--- src/rtl/commit_trace_buffer.sv ---
// Commit trace buffer: captures one record per retired instruction and drains them over valid/ready.
// Never stalls the core; overflow drops records and is reported through trace_seq gaps, a sticky flag and counters.
// Optional macro TRACE_TIMESTAMP_EN stores a free-running cycle stamp with each record (trace_timestamp).
module commit_trace_buffer #(
   parameter int DEPTH      = 16,
   parameter int DROP_CNT_W = 16
) (
   input  logic                      clk,
   input  logic                      rst_n,
   input  logic                      commit_valid,
   input  logic [31:0]               commit_pc,
   input  logic [31:0]               commit_instr,
   input  logic [4:0]                commit_rd,
   input  logic [31:0]               commit_data,
   output logic                      trace_valid,
   input  logic                      trace_ready,
   output logic [31:0]               trace_pc,
   output logic [31:0]               trace_instr,
   output logic [4:0]                trace_rd,
   output logic [31:0]               trace_data,
   output logic [15:0]               trace_seq,
`ifdef TRACE_TIMESTAMP_EN
   output logic [31:0]               trace_timestamp,
`endif
   input  logic                      flush,
   input  logic                      clear_stats,
   output logic                      overflow,
   output logic [DROP_CNT_W-1:0]     drop_count,
   output logic [63:0]               retired_count,
   output logic [$clog2(DEPTH):0]    fill_level
);

   localparam int AW = $clog2(DEPTH);
   localparam logic [AW:0]           PTR_ONE  = 1;
   localparam logic [DROP_CNT_W-1:0] DROP_ONE = 1;

   logic [AW:0]           wr_ptr_q, wr_ptr_d;
   logic [AW:0]           rd_ptr_q, rd_ptr_d;
   logic [15:0]           seq_q, seq_d;
   logic                  overflow_q, overflow_d;
   logic [DROP_CNT_W-1:0] drop_cnt_q, drop_cnt_d;
   logic [63:0]           retired_q, retired_d;

   logic [31:0] pc_mem    [DEPTH];
   logic [31:0] instr_mem [DEPTH];
   logic [4:0]  rd_mem    [DEPTH];
   logic [31:0] data_mem  [DEPTH];
   logic [15:0] seq_mem   [DEPTH];

   logic          full;
   logic          empty;
   logic          pop;
   logic          push;
   logic          drop;
   logic [AW-1:0] wr_idx;
   logic [AW-1:0] rd_idx;

   assign wr_idx = wr_ptr_q[AW-1:0];
   assign rd_idx = rd_ptr_q[AW-1:0];
   assign empty  = (wr_ptr_q == rd_ptr_q);
   assign full   = (wr_ptr_q[AW] != rd_ptr_q[AW]) && (wr_idx == rd_idx);

   // A pop frees the head slot this cycle, so a full FIFO can still take the commit.
   assign pop  = !empty && trace_ready && !flush;
   assign push = commit_valid && !flush && (!full || pop);
   assign drop = commit_valid && !flush && full && !pop;

   always_comb begin
      wr_ptr_d   = wr_ptr_q;
      rd_ptr_d   = rd_ptr_q;
      seq_d      = seq_q;
      overflow_d = overflow_q;
      drop_cnt_d = drop_cnt_q;
      retired_d  = retired_q;

      if (flush) begin
         wr_ptr_d = '0;
         rd_ptr_d = '0;
      end else begin
         if (push) wr_ptr_d = wr_ptr_q + PTR_ONE;
         if (pop)  rd_ptr_d = rd_ptr_q + PTR_ONE;
      end

      if (commit_valid) seq_d = seq_q + 16'd1;

      if (clear_stats) begin
         overflow_d = 1'b0;
         drop_cnt_d = '0;
         retired_d  = '0;
      end else begin
         if (drop) begin
            overflow_d = 1'b1;
            if (drop_cnt_q != {DROP_CNT_W{1'b1}}) drop_cnt_d = drop_cnt_q + DROP_ONE;
         end
         if (commit_valid) retired_d = retired_q + 64'd1;
      end
   end

   always_ff @(posedge clk or negedge rst_n) begin
      if (!rst_n) begin
         wr_ptr_q   <= '0;
         rd_ptr_q   <= '0;
         seq_q      <= '0;
         overflow_q <= 1'b0;
         drop_cnt_q <= '0;
         retired_q  <= '0;
      end else begin
         wr_ptr_q   <= wr_ptr_d;
         rd_ptr_q   <= rd_ptr_d;
         seq_q      <= seq_d;
         overflow_q <= overflow_d;
         drop_cnt_q <= drop_cnt_d;
         retired_q  <= retired_d;
      end
   end

   // Record storage is not reset; stale entries are hidden by gating the outputs with trace_valid.
   always_ff @(posedge clk) begin
      if (push) begin
         pc_mem[wr_idx]    <= commit_pc;
         instr_mem[wr_idx] <= commit_instr;
         rd_mem[wr_idx]    <= commit_rd;
         data_mem[wr_idx]  <= commit_data;
         seq_mem[wr_idx]   <= seq_q;
      end
   end

   assign trace_valid   = !empty;
   assign trace_pc      = trace_valid ? pc_mem[rd_idx]    : '0;
   assign trace_instr   = trace_valid ? instr_mem[rd_idx] : '0;
   assign trace_rd      = trace_valid ? rd_mem[rd_idx]    : '0;
   assign trace_data    = trace_valid ? data_mem[rd_idx]  : '0;
   assign trace_seq     = trace_valid ? seq_mem[rd_idx]   : '0;
   assign overflow      = overflow_q;
   assign drop_count    = drop_cnt_q;
   assign retired_count = retired_q;
   assign fill_level    = wr_ptr_q - rd_ptr_q;

`ifdef TRACE_TIMESTAMP_EN
   logic [31:0] ts_q, ts_d;
   logic [31:0] ts_mem [DEPTH];

   assign ts_d = ts_q + 32'd1;

   always_ff @(posedge clk or negedge rst_n) begin
      if (!rst_n) ts_q <= '0;
      else        ts_q <= ts_d;
   end

   always_ff @(posedge clk) begin
      if (push) ts_mem[wr_idx] <= ts_q;
   end

   assign trace_timestamp = trace_valid ? ts_mem[rd_idx] : '0;
`endif

endmodule

--- config.mk ---
export PLATFORM = ihp-sg13g2
export DESIGN_NAME = commit_trace_buffer
export DESIGN_NICKNAME = d
export VERILOG_FILES = /design/src/rtl/commit_trace_buffer.sv
export SDC_FILE = /design/constraint.sdc
export NUM_CORES = 2
export LEC_CHECK = 0
export BUFFER_PORTS_ARGS = -buffer_cell sg13g2_buf_1
export CORE_UTILIZATION = 44
export DETAILED_ROUTE_END_ITERATION = 10
export GPL_TIMING_DRIVEN = 0
export SLEW_MARGIN = 20
export SYNTH_ARGS = -nofsm -noshare
export SYNTH_HDL_FRONTEND = slang
export SYNTH_SLANG_ARGS = --single-unit
--- constraint.sdc ---
create_clock -name clk -period 4.2 [get_ports clk]
set_input_delay 0.63 -clock clk [delete_from_list [all_inputs] [get_ports clk]]
set_output_delay 0.63 -clock clk [all_outputs]
set_load 0.05 [all_outputs]
# After elaboration in Yosys (flattened, before gate mapping)
# Memories as Yosys holds them, arrays and structs flattened.
# Index checks and enable logic that the tools add are counted.
# word_totals
n_memories	5
register_bits	107
mem_bits_rw	1872
output_inout_bits	204
# mem_list
memory	words	word_bits	read_ports	rd_clocked_by_memory_dff	write_ports	line_no	rtl
data_mem	16	32	1	0	1	47	logic [31:0] data_mem [DEPTH];
instr_mem	16	32	1	0	1	45	logic [31:0] instr_mem [DEPTH];
pc_mem	16	32	1	0	1	44	logic [31:0] pc_mem [DEPTH];
seq_mem	16	16	1	0	1	48	logic [15:0] seq_mem [DEPTH];
rd_mem	16	5	1	0	1	46	logic [4:0] rd_mem [DEPTH];
# op_classes
add_sub_neg	6
n_eq_ne	4
n_reduce_logical	18
n_mux	18
# op_table
cell	count
$mux W64	2
$mux W32	3
$add A64 B1 Y64 const B	1
$mux W16	4
$add A16 B1 Y16 const B	2
$mux W5	5
$ne A16 B16 Y1 const B	1
$add A5 B1 Y5 const B	2
$reduce_bool A2 Y1	5
$logic_and A1 B1 Y1	7
$eq A5 B5 Y1	1
$sub A5 B5 Y5	1
$eq A4 B4 Y1	1
$logic_not A1 Y1	4
$mux W1	4
$reduce_and A2 Y1	1
$logic_or A1 B1 Y1	1
$ne A1 B1 Y1	1

# Logic depth before layout (Yosys ltp)
# logic_depth
word_depth	8
mapped_depth	11
mapped_depth_nobuf	6

# Least setup slack after synthesis
# Ideal clock, no wire load.
# synth_path
path_kind	reg-to-output
start	register rd_ptr_q[0]
end	output port trace_data[10]
n_path_buf	4
arrival_time_ps	1790
stages_incl_launch_ff	10
slack_ps	1780
path_cell_list	dfrbpq_1 -> buf_4 -> xor2_1 -> nor4_2 -> buf_2 -> nand2_1 -> buf_4 -> buf_1 -> o21ai_1 -> nor3_1
# synth_between
elab_chain_len	2
# synth_rtl
item	line_no	rtl
start: declaration	38	logic [AW:0] rd_ptr_q, rd_ptr_d;
start signal: assignment	109	rd_ptr_q <= rd_ptr_d;
$mem_v2 Z16 W32 or $eq A5 B5 Y1 (tied branches)	-	
$mux W32 *	132	assign trace_data = trace_valid ? data_mem[rd_idx] : '0;
end: declaration	20	output logic [31:0] trace_data,
# Mark *: on every way between the ends. The rest lies on a longest branch, timed or not.

# Final worst setup path
# layout_path
start	register rd_ptr_q[1]
end	output port trace_seq[11]
# layout_between
elab_chain_len	2
# layout_rtl
item	line_no	rtl
$mem_v2 Z16 W16 or $eq A5 B5 Y1 (tied branches)	-	
$mux W16 *	133	assign trace_seq = trace_valid ? seq_mem[rd_idx] : '0;
end: declaration	21	output logic [15:0] trace_seq,
# Marks and branches as above.

==> out/metrics.cfg <==
[sta]
fin_skew_ns = 0.0125
drv_fanout = 3
rsz0062_at_grt = false
maxSlewHeadroom_pct = 66.0
min_period_ns = 3.92
worst_pin_slew_ns = 0.852
finalHoldViolCount = 0
max_freq_ghz = 0.255
setup_viol = 0
maxSlewViolCount = 0
tns_ns = 0
period_share_pct = 93.3
fin_hold_ws_ns = 0.298

[drt]
first_pass_iters = 5
routed_wirelength_um = 414000
dr_total_vias = 55700
drc = 0
ant_nets = 0
viasPerCell = 6.31
drtIter0Drc = 2851
wl_per_cell_um = 47.0

[synthesis]
netlist_instances = 5883
synth_area_per_cell_um2 = 28.5
ys_top_cells_by_area = dfrbpq_1, mux2_1, mux4_1
yosys.cell_types.count = 36
ys_warn_count = 1
synth.top_cell.area_share_pct = 57.9
seq_area_frac_synth_pct = 57.9
yosys_register_bits = 1979
yosys.area.top_type = dfrbpq_1
syn_area_um2 = 167000

[grt]
grt_max_degree = 17
track_usage_pct = 12.2
grt_pass1_wl_um = 568000
grt_antenna_before_repair = 21
grt_pass1_vias = 60000
grt-ovfl-total = 0

[worst_setup_path]
required_ns = 3.57
critPathLaunch = rd_ptr_q[1]$_DFFE_PN0P_
cp_max_fo = 8
critPathLaunchType = flop
crit_path_end = trace_seq[11]
worstRegToRegCells = 15
worstPathArrival_ns = 3.29
rrSetupSlack_ns = 1.00
reg2reg_to = seq_mem[0][14]$_DFFE_PP_
path_class = flop to output port
r2r_start = wr_ptr_q[3]$_DFFE_PN0P_
end_kind = output port

[die]
die_w_um = 652
boundaryPins = 311
row_count = 162
start_util_pct = 44.4
taps = 0
die_area_um2 = 425000
core-area_um2 = 377000
die_h_um = 652

[final_layout]
final_nets = 8907
mostFrequentLayoutCells = dfrbpq_1, mux2_1, tiehi, buf_1, mux4_1
drive_gt1_share_pct = 7.54
final_common_cell = dfrbpq_1
finish.utilization_pct = 53.4
syn2layout_area_growth_pct = 20.5

[run_status]
violations = fanout limit
status = finished, violations left

[pwr]
powerDensity_nw_per_um2 = 254
leakagePower_nw = 12500
peakVddDrop_mv = 5.49

[clock_tree]
numCtsBuffers = 329
clock-root-buffer = buf_16
clk_pin_slew_ns = 0.02
cts.sinks = 1979
clkLatencyLatePin_ns = 0.46
cts_tree = built
cts_buffer_depth = 4
cts-hold-fix-buffers = 0
htree_levels = 6

[place]
routabilityCongestion = 0.467
hpwl_um = 319000
port_buffers = 205

[job]
cap_violations = 0

[worst_hold_path]
hold_path_class = flop to flop

-- cells by family after synthesis --
logic type	Yosys count	share of synthesized area (%)
and+or+nand+nor	489	2.61
xor gates and xnor gates	99	0.858
DFF	1979	57.9
AOI/OAI and AO/OA	112	0.698
muxes	2479	33.1
buffers and inverters	724	4.86
other	1	0.00434
-- repair_timing --
item                       CTS  global route
setup endpoints to repair  108            40
setup buffers                2             0
gates resized for setup     18            11
pin swaps                    1             1
-- layer usage --
metal | vias up | global-route usage [%] | wire (µm)
Metal2 | 26900 | 27.4 | 203000
Metal1 | 27700 | - | -
Metal4 | 27 | 0.414 | 11500
Metal5 | - | 0.0238 | 587
Metal3 | 1026 | 21.5 | 199000
-- state kept, by name (all words and copies together) (netlist names) --
register / cells
rd_ptr_q: 5
seq_mem: 256
wr_ptr_q: 5
instr_mem: 512
rd_mem: 80
pc_mem: 512
seq_q: 16
drop_count: 16
overflow: 1
retired_count: 64
data_mem: 512
-- worst min path at each step --
stage | depth (start not counted) | slack, ns | startpoint | endpoint
2_1_floorplan | 2 | 0.26 | seq_mem[11][3]$_DFFE_PP_ | seq_mem[11][3]$_DFFE_PP_
3_3_place_gp | 2 | 0.28 | seq_mem[15][3]$_DFFE_PP_ | seq_mem[15][3]$_DFFE_PP_
3_5_place_dp | 2 | 0.29 | seq_mem[15][3]$_DFFE_PP_ | seq_mem[15][3]$_DFFE_PP_
4_1_cts | 2 | 0.26 | commit_instr[6] | instr_mem[14][6]$_DFFE_PP_
5_1_grt | 2 | 0.28 | commit_data[17] | data_mem[1][17]$_DFFE_PP_
6_report | 2 | 0.30 | seq_mem[15][3]$_DFFE_PP_ | seq_mem[15][3]$_DFFE_PP_
-- synth_stat cells --
master	number
tiehi	1
and2_1	110
nor3_1	37
and3_2	1
nor4_2	4
inv_1	20
buf_4	67
buf_2	82
xnor2_1	43
nor2_1	119
dfrbpq_1	1979
nand4_1	38
or4_1	1
nand3_1	36
nor2b_1	10
nand2_2	1
and3_1	8
a21oi_2	1
a221oi_1	15
nor3_2	2
mux4_1	519
nor4_1	5
mux2_1	1960
or3_2	1
buf_8	140
or3_1	3
o21ai_1	31
buf_1	415
xor2_1	56
or2_1	6
nand2_1	62
and4_1	10
a21oi_1	28
a22oi_1	37
nand2b_1	33
nand3b_1	2
-- through the flow --
stage / worst slack, ns / power, W / std cells / area (µm²)
6_report: 0.282 / 0.0512 / 8824 / 202000
5_1_grt: 0.0153 / 0.0524 / 8809 / 202000
4_1_cts: 0.0185 / 0.0512 / 8807 / 202000
3_5_place_dp: -0.111 / 0.0337 / 8466 / 186000
3_3_place_gp: 0.403 / 0.0334 / 7959 / 182000
2_1_floorplan: 1.78 / 0.0316 / 7754 / 181000
-- area by class of cell --
cell class / count / area (µm²)
fill: 18800 / 176000
inverter: 20 / 109
clock buffer: 337 / 15300
tie: 1872 / 13600
antenna: 16 / 87.1
buffer: 704 / 8060
sequential: 1979 / 96900
clock inverter: 2 / 16.3
timing repair buffer: 715 / 5230
multi-input combinational: 3179 / 62400
-- power by group --
group	switching (W)	internal [W]
Combinational	0.00329	0.00257
Sequential	0.000422	0.0272
Clock	0.00603	0.0117
-- critical path, cell delays in order, from the launching register on --
cell and delay, ns:
dfrbpq_1 0.18, buf_2 0.10, buf_1 0.26, nor2_1 0.11, buf_1 0.25, buf_1 0.37
buf_1 0.38, a221oi_1 0.21, nand2b_1 0.12, a221oi_1 0.50, buf_1 0.32
Note: power is estimated with default switching activity, not from simulation.
